<file path="src/rtl/input_debouncer.sv">
// Per-bit synchroniser and consecutive-sample debouncer for raw pad inputs.
// Produces clean levels plus registered one-cycle rise/fall strobes.
module input_debouncer #(
    parameter int unsigned WIDTH           = 3,
    parameter int unsigned SYNC_STAGES     = 2,
    parameter int unsigned DEBOUNCE_CYCLES = 16
) (
    input  logic             clk,
    input  logic             rst,
    input  logic             tick,
    input  logic [WIDTH-1:0] raw_in,
    output logic [WIDTH-1:0] db_out,
    output logic [WIDTH-1:0] rise,
    output logic [WIDTH-1:0] fall,
    output logic             stable
);

    localparam int unsigned CNT_W = $clog2(DEBOUNCE_CYCLES);
    localparam logic [CNT_W-1:0] CntMax = CNT_W'(DEBOUNCE_CYCLES - 1);

    logic [SYNC_STAGES-1:0][WIDTH-1:0] sync_q, sync_d;
    logic [WIDTH-1:0][CNT_W-1:0]       cnt_q, cnt_d;
    logic [WIDTH-1:0]                  db_q, db_d;
    logic [WIDTH-1:0]                  rise_q, rise_d;
    logic [WIDTH-1:0]                  fall_q, fall_d;
    logic [WIDTH-1:0]                  sync_last;
    logic                              stable_c;

    assign sync_last = sync_q[SYNC_STAGES-1];

    always_comb begin
        sync_d[0] = raw_in;
        for (int s = 1; s < int'(SYNC_STAGES); s++) begin
            sync_d[s] = sync_q[s-1];
        end
    end

    always_comb begin
        db_d     = db_q;
        cnt_d    = cnt_q;
        rise_d   = '0;
        fall_d   = '0;
        stable_c = 1'b1;
        for (int b = 0; b < int'(WIDTH); b++) begin
            // A match always clears the count, so short glitches leave no residue.
            if (sync_last[b] == db_q[b]) begin
                cnt_d[b] = '0;
            end else if (tick) begin
                if (cnt_q[b] == CntMax) begin
                    db_d[b]   = sync_last[b];
                    cnt_d[b]  = '0;
                    rise_d[b] = sync_last[b];
                    fall_d[b] = ~sync_last[b];
                end else begin
                    cnt_d[b] = cnt_q[b] + CNT_W'(1);
                end
            end
            if ((sync_last[b] != db_q[b]) || (cnt_q[b] != '0)) begin
                stable_c = 1'b0;
            end
        end
    end

    always_ff @(posedge clk) begin
        if (rst) begin
            sync_q <= '0;
            cnt_q  <= '0;
            db_q   <= '0;
            rise_q <= '0;
            fall_q <= '0;
        end else begin
            sync_q <= sync_d;
            cnt_q  <= cnt_d;
            db_q   <= db_d;
            rise_q <= rise_d;
            fall_q <= fall_d;
        end
    end

    assign db_out = db_q;
    assign rise   = rise_q;
    assign fall   = fall_q;
    assign stable = stable_c;

endmodule

</file>
<file path="config.mk">
export PLATFORM = asap7
export DESIGN_NAME = input_debouncer
export DESIGN_NICKNAME = d
export VERILOG_FILES = /design/src/rtl/input_debouncer.sv
export SDC_FILE = /design/constraint.sdc
export NUM_CORES = 1
export LEC_CHECK = 0
export ABC_AREA = 1
export BUFFER_PORTS_ARGS = -buffer_cell BUFx2_ASAP7_75t_R
export CAP_MARGIN = 20
export CORE_MARGIN = 1.2
export CORE_UTILIZATION = 30
export CORNER = BC
export DETAILED_ROUTE_END_ITERATION = 16
export PLACE_DENSITY = 0.52
export SLEW_MARGIN = 15
export SYNTH_ARGS = -nofsm -noshare
export SYNTH_HDL_FRONTEND = slang
export SYNTH_SLANG_ARGS = --single-unit
export TNS_END_PERCENT = 10
</file>
<file path="constraint.sdc">
# times in ps, capacitances in fF
create_clock -name clk -period 180 [get_ports clk]
set_clock_uncertainty 20 [all_clocks]
set_input_delay 27 -clock clk [delete_from_list [all_inputs] [get_ports clk]]
set_output_delay 27 -clock clk [all_outputs]
set_load 5 [all_outputs]
</file>
==> impl_metrics.py, run 1 <==
metrics = {
    "run_status": {
        "status": "finished with violations",
        "failed_checks": "setup timing",
    },
    "timing": {
        "fin_ws_ps": -20.0,
        "final-setup-viol-count": 1,
        "fin_crit_sh_pct": 111,
        "rsz0062_at_grt": "yes",
        "whs_ps": 1.72,
        "min_period_ps": 200,
        "slew_headroom_pct": 84.4,
        "finalMaxSlewViolations": 0,
        "clock.fmax_mhz": 5000,
        "hold_viol": 0,
        "max_slew.worst_pin.slew_ps": 49.8,
    },
    "yosys": {
        "syn_nets": 135,
        "synth_fa_ha_area_share_pct": 0,
        "yosysWarnings": 1,
        "synth_comb_area_leader": "simple AND/OR/NAND/NOR gates",
        "synth-simple-area-share_pct": 39.5,
        "synth_compound_area_share_pct": 4.94,
        "ys_seq_area_share_pct": 43.8,
        "synth_seq_cells": 27,
        "ys_types": 18,
        "synth_area_sq_um": 18.0,
        "synth_area_per_cell_sq_um": 0.139,
        "postSynthCellCount": 129,
        "synth-xor-area-share_pct": 5.35,
    },
    "floorplan": {
        "die_x_um": 10.1,
        "start_util_pct": 31.0,
        "io_pins": 16,
        "dieArea_sq_um": 103,
        "fp-row-count": 28,
        "fp.dieH_um": 10.1,
        "core_sq_um": 58.0,
    },
    "finish": {
        "drive_gt1_share_pct": 41.4,
        "nets": 181,
        "diodes": 0,
        "instances_no_fill": 230,
        "area_growth_pct": 28.5,
        "n_fill_cell": 302,
    },
    "setup_path": {
        "cpPeakStageDelay_ps": 46,
        "cp_max_fo": 2,
        "crit_type": "reg2out",
        "required_ps": 133,
        "crit_chain": "XNOR2x2 > NAND2x1 > NOR3x1 > BUFx3",
        "crit_family": "flip-flops",
        "crit_arrival_ps": 153,
        "worst_path_max_delay_cell": "DFFHQNx1",
        "startpoint_type": "register",
        "worst_setup_path_end_kind": "output pin",
        "crit_buf_inv": 1,
    },
    "grt": {
        "m3_usage_pct": 7.32,
        "grt_usage_pct": 3.52,
        "top_usage_layer": "M3",
        "grt_util_m2_pct": 7.20,
        "grt_pass1_vias": 1121,
        "grt_overflow_total": 0,
        "grt_pass1_wl_um": 465,
        "grt_max_degree": 15,
        "use_m4_pct": 1.37,
    },
    "cts": {
        "clkLatencyLatePin_ps": 37,
        "numCtsBuffers": 3,
        "cts.sinks": 27,
        "clkTransAtPathRegs_ps": 33,
        "htreeDepth": 1,
        "cts_root_buf": "BUFx2",
        "cts_tree": "done",
        "clk_path_buf_depth": 2,
    },
    "routing": {
        "vias": 1056,
        "drc": 0,
        "dr.first_iter.drc_count": 3,
        "wl_um": 264,
        "ant_nets": 0,
        "drt_first_pass_iters": 2,
        "viasPerCell": 4.59,
        "avgRoutedWirePerCell_um": 1.15,
    },
    "run": {
        "drv_cap": 0,
    },
    "power": {
        "p_per_area_nw_per_um2": 15700,
        "power_frac_comb_pct": 9.9,
        "pwr-share-seq_pct": 63.1,
        "p_int_mw": 0.274,
        "power_leakage_nw": 14.6,
        "vdd_drop_max_mv": 3.44,
        "p_switching_mw": 0.0880,
        "p_clk_share_pct": 27.0,
        "switching_share_pct": 24.3,
    },
    "placement": {
        "dp_hpwl_um": 208,
        "port-buffer-count": 15,
        "gp_congestion": 0.477,
        "dp_cells": 204,
    },
    "hold_path": {
        "hp-class": "in2reg",
    },
}
[registers in the layout, summed over array words and instances (netlist names)]
signal and count:
sync_last 3, fall 3, db_out 3, rise 3, cnt_q 12, sync_d 3
[what timing repair did]
action | 4_1_cts | 5_1_grt
setup buffers | 11 | 2
hold buffers | 8 | 1
setup endpoints to repair | 1 | 1
endpoints found under the hold margin | 6 | 1
pin swaps | 6 | 0
resized for setup | 2 | 0
[layout make-up]
type                    count  area [sq um]  area share [%]
clock buffers               4         0.292            1.26
inverters                  19         0.933            4.04
multi-input cells          81          8.95            38.7
flip-flops and latches     27          7.89            34.1
well taps                  56          1.63            7.06
repair buffers             43          3.43            14.8
[power by group through the flow]
stage	Clock [mW]	Combinational, mW	Sequential (mW)
final	0.0977	0.0359	0.229
after global routing	0.105	0.0379	0.229
after global placement	0	0.0296	0.238
after detailed placement	0	0.0297	0.238
after floorplan	0	0.0240	0.238
after CTS	0.100	0.0360	0.229
[worst register-to-register path, stage delays in order, from the launching register on]
cell,delay [ps]
DFFHQNx1,46
XNOR2x2,29
BUFx3,14
NOR2x1,14
INVx1,20
NOR3x1,13
[cells in the mapped netlist]
library cell  number  area [sq um]
INVx8              1         0.146
OAI21x1            5         0.583
AND2x4             1         0.146
NAND2x1           16          1.40
NOR2x1            22          1.92
OA21x2             3         0.306
NAND2x2            1         0.146
AND3x1             4         0.350
NOR3x1             9          1.44
NAND3x2            1         0.292
BUFx6f             1         0.146
NOR2x2             2         0.292
XNOR2x2            6         0.962
AND2x2             9         0.787
BUFx3              1        0.0875
DFFHQNx1          27          7.87
INVx1             18         0.787
NAND3x1            2         0.321
[cells in the final DEF (no fill, tap or decap)]
| master | synthesis | routed |
|---|---|---|
| AND2x2 | 9 | 9 |
| INVx1 | 18 | 18 |
| AND3x1 | 4 | 4 |
| OA21x2 | 3 | 3 |
| DFFHQNx1 | 27 | 26 |
| DFFHQNx2 | 0 | 1 |
| NOR2x1 | 22 | 22 |
| NAND3x2 | 1 | 1 |
| OAI21x1 | 5 | 5 |
| NAND2x1 | 16 | 16 |
| XNOR2x2 | 6 | 6 |
| BUFx3 | 1 | 20 |
| AND2x4 | 1 | 1 |
| NOR3x1 | 9 | 9 |
| NAND3x1 | 2 | 2 |
| INVx8 | 1 | 1 |
| BUFx2 | 0 | 27 |
| NAND2x2 | 1 | 1 |
| NOR2x2 | 2 | 2 |
[per-stage QoR]
step	total power [mW]	setup WS, ps	util (%)	TNS (ps)	area (sq um)
after CTS	0.365	-23.1	39.5	-23.1	22.9
after global routing	0.372	-28.2	39.9	-28.2	23.1
final	0.362	-20.0	39.9	-20.0	23.1
after global placement	0.267	14.4	36.2	0	21.0
after floorplan	0.262	27.8	-	0	18.0
after detailed placement	0.268	14.6	36.2	0	21.0
[metal layers]
metal  routed length [um]  share of wire (%)
M2                    108                 41
M3                    131                 50
M4                     13                4.9
M5                     10                3.8
M6                      0                  0
M7                      0                  0
[final timing paths]
kind,start,to,slack [ps],cells after the start
max,sync_last[1]$_SDFF_PP0_,stable,-20,4
min,raw_in[2],sync_d[5]$_SDFF_PP0_,2,4
max reg2reg,sync_last[1]$_SDFF_PP0_,cnt_q[6]$_SDFFE_PP0P_,19,5
min reg2reg,sync_d[4]$_SDFF_PP0_,sync_last[1]$_SDFF_PP0_,14,1
[kinds of logic after synthesis]
family                 Yosys count
AND/OR/NAND/NOR                 67
flip-flops                      27
buffers and inverters           21
AO/OA/AOI/OAI                    8
XOR/XNOR                         6
Note: power is estimated with default switching activity, not from simulation.
==> inputs of run 2 (changes only) <==
Settings changed: ABC_AREA 1 to default, CORE_MARGIN 1.2 to 3.
==> impl_metrics.py, run 2 <==
metrics = {
    "cts": {
        "clkTransAtPathRegs_ps": 32,
        "clk_path_buf_depth": 2,
        "cts_tree": "done",
        "cts_root_buf": "BUFx2",
        "htreeDepth": 1,
        "clkLatencyLatePin_ps": 37,
        "cts.sinks": 27,
        "numCtsBuffers": 3,
    },
    "yosys": {
        "synth_top_cell_by_area": "DFFHQNx1",
        "async_flop_share_pct": 0,
        "yosysMostFrequentCell": "DFFHQNx1",
        "ys_types": 20,
        "ys_seq_area_share_pct": 46.2,
        "postSynthCellCount": 121,
        "synth_common_cells": "DFFHQNx1 (27), INVx1 (23), NOR2x1 (11)",
        "synth_area_leaders": "DFFHQNx1 (46%), AO31x2 (8.2%), INVx1 (5.9%), NOR2x1 (5.6%), XNOR2x2 (5.6%)",
        "yosysWarnings": 1,
        "synth_area_sq_um": 17.1,
        "synth_seq_cells": 27,
        "ys.flop_type": "DFFHQNx1",
        "synth_area_per_cell_sq_um": 0.141,
        "synth_top_area_share_pct": 46.2,
        "syn_nets": 127,
    },
    "setup_path": {
        "cp_max_fo": 2,
        "crit_type": "reg2out",
        "worst_setup_path_end_kind": "output pin",
        "required_ps": 133,
        "startpoint_type": "register",
        "crit_arrival_ps": 173,
    },
    "power": {
        "vdd_drop_max_mv": 4.87,
        "power_leakage_nw": 13.8,
        "p_per_area_nw_per_um2": 16400,
    },
    "floorplan": {
        "dieArea_sq_um": 183,
        "fp.dieH_um": 13.5,
        "start_util_pct": 31.2,
        "fp-row-count": 27,
        "die_x_um": 13.5,
        "io_pins": 16,
        "core_sq_um": 54.7,
    },
    "routing": {
        "vias": 1140,
        "avgRoutedWirePerCell_um": 1.42,
        "dr.first_iter.drc_count": 52,
        "viasPerCell": 5.23,
        "wl_m4_um": 42,
        "wl_um": 309,
        "drc": 0,
        "ant_nets": 0,
        "m2_length_um": 135,
        "drt_first_pass_iters": 2,
        "wl_m3_um": 130,
    },
    "timing": {
        "finalMaxSlewViolations": 0,
        "rsz0062_at_grt": "yes",
        "max_slew.worst_pin.slew_ps": 46.3,
        "fin_crit_sh_pct": 122,
        "final-setup-viol-count": 1,
        "whs_ps": 1.08,
        "min_period_ps": 220,
        "hold_viol": 0,
        "slew_headroom_pct": 85.5,
        "clock.fmax_mhz": 4540,
        "fin_ws_ps": -40.5,
    },
    "run_status": {
        "failed_checks": "setup timing",
        "status": "finished with violations",
    },
    "grt": {
        "grt_pass1_vias": 1077,
        "grt_pass1_wl_um": 513,
        "grt_usage_pct": 2.13,
        "grt_overflow_total": 0,
        "grt_max_degree": 15,
    },
    "finish": {
        "instances_no_fill": 218,
        "max_flop_register": "cnt_q",
        "layout_common_cells": "BUFx2 (27), DFFHQNx1 (27), INVx1 (23)",
        "drive_gt1_share_pct": 42.1,
        "n_fill_cell": 254,
        "final_area_sq_um": 22.0,
        "utilization_pct": 40.2,
        "multi_input_area_sq_um": 7.80,
        "largest_register_ffs": 12,
        "ff_latch_area_sq_um": 7.87,
        "diodes": 0,
        "area_growth_pct": 29.1,
        "nets": 171,
    },
    "run": {
        "drv_cap": 0,
    },
    "placement": {
        "dp_hpwl_um": 243,
        "dp_cells": 201,
        "gp_congestion": 0.510,
        "dp_slack_ps": -13.2,
        "dpl-instance-area_sq_um": 20.6,
        "port-buffer-count": 15,
    },
    "hold_path": {
        "hp-class": "in2reg",
    },
}
==> run 2: cell types whose count changed after synthesis, moves of 4 or more <==
cell     previous run  this run
OR3x1               0         4
OAI21x1             5         0
INVx1              18        23
AND5x1              0         5
NOR2x1             22        11
AO31x2              0         6
AND3x1              4        10
NOR3x1              9         0
NAND2x1            16         0
==> run 2: repair_timing <==
action                     CTS  global route
setup endpoints to repair    1             1
hold endpoints to repair    11             2
pin swaps                    5             1
setup buffers                2             1
resized for setup            3             1
hold buffers                 8             2
gates cloned                 0             0
==> run 2: critical path: stages (launching register included) <==
cell and delay, ps:
DFFHQNx1 45, XNOR2x2 24, AND5x1 26, AND4x2 26
BUFx6f 14
==> run 2: worst paths after layout <==
kind	start	end	slack, ps	cells past startpoint
hold / removal	rst	db_out[1]$_SDFFE_PP0P_	1	3
setup / recovery	sync_last[2]$_SDFF_PP0_	stable	-40	4
setup reg to reg	cnt_q[0]$_SDFFE_PP0P_	rise[0]$_SDFF_PP0_	14	5
hold reg to reg	sync_d[5]$_SDFF_PP0_	sync_last[2]$_SDFF_PP0_	14	1
==> run 2: report_power, final <==
group,internal (mW),switching (mW)
combinational,0.0193,0.0170
sequential,0.227,0.00161
clock,0.0300,0.0665
total,0.276,0.0850
==> run 2: per-layer routing <==
layer | track usage, % | part of all wire [%] | up-vias
M4 | 1.79 | 14 | 3
M6 | 0 | 0 | 0
M3 | 3.75 | 42 | 42
M1 | - | - | 495
M7 | 0 | 0 | -
M5 | 0.200 | 0.32 | 0
M2 | 4.70 | 44 | 600
==> run 2: logic make-up (layout without fill, tap and decap cells) <==
kind of cell    count (synthesis)  in the layout  synth area share (%)
buf+inv                        27             70                  8.12
simple gates                   49             49                  27.3
compound gates                 12             12                  12.8
flops                          27             27                  46.2
xor+xnor                        6              6                  5.64
==> run 2: final cells by class <==
cell class                      instances  area share [%]
Sequential cell                        27            35.8
Clock buffer                            4            1.32
Multi-Input combinational cell         67            35.4
Inverter                               24            4.90
Tap cell                               54            7.15
Timing Repair Buffer                   42            15.4
==> run 2: metrics by stage <==
step	TNS, ps	total power, mW
finish	-40.5	0.361
global route	-48.7	0.372
CTS	-42.8	0.363
detailed placement	-13.2	0.267
global placement	-10.3	0.267
floorplan	0	0.260
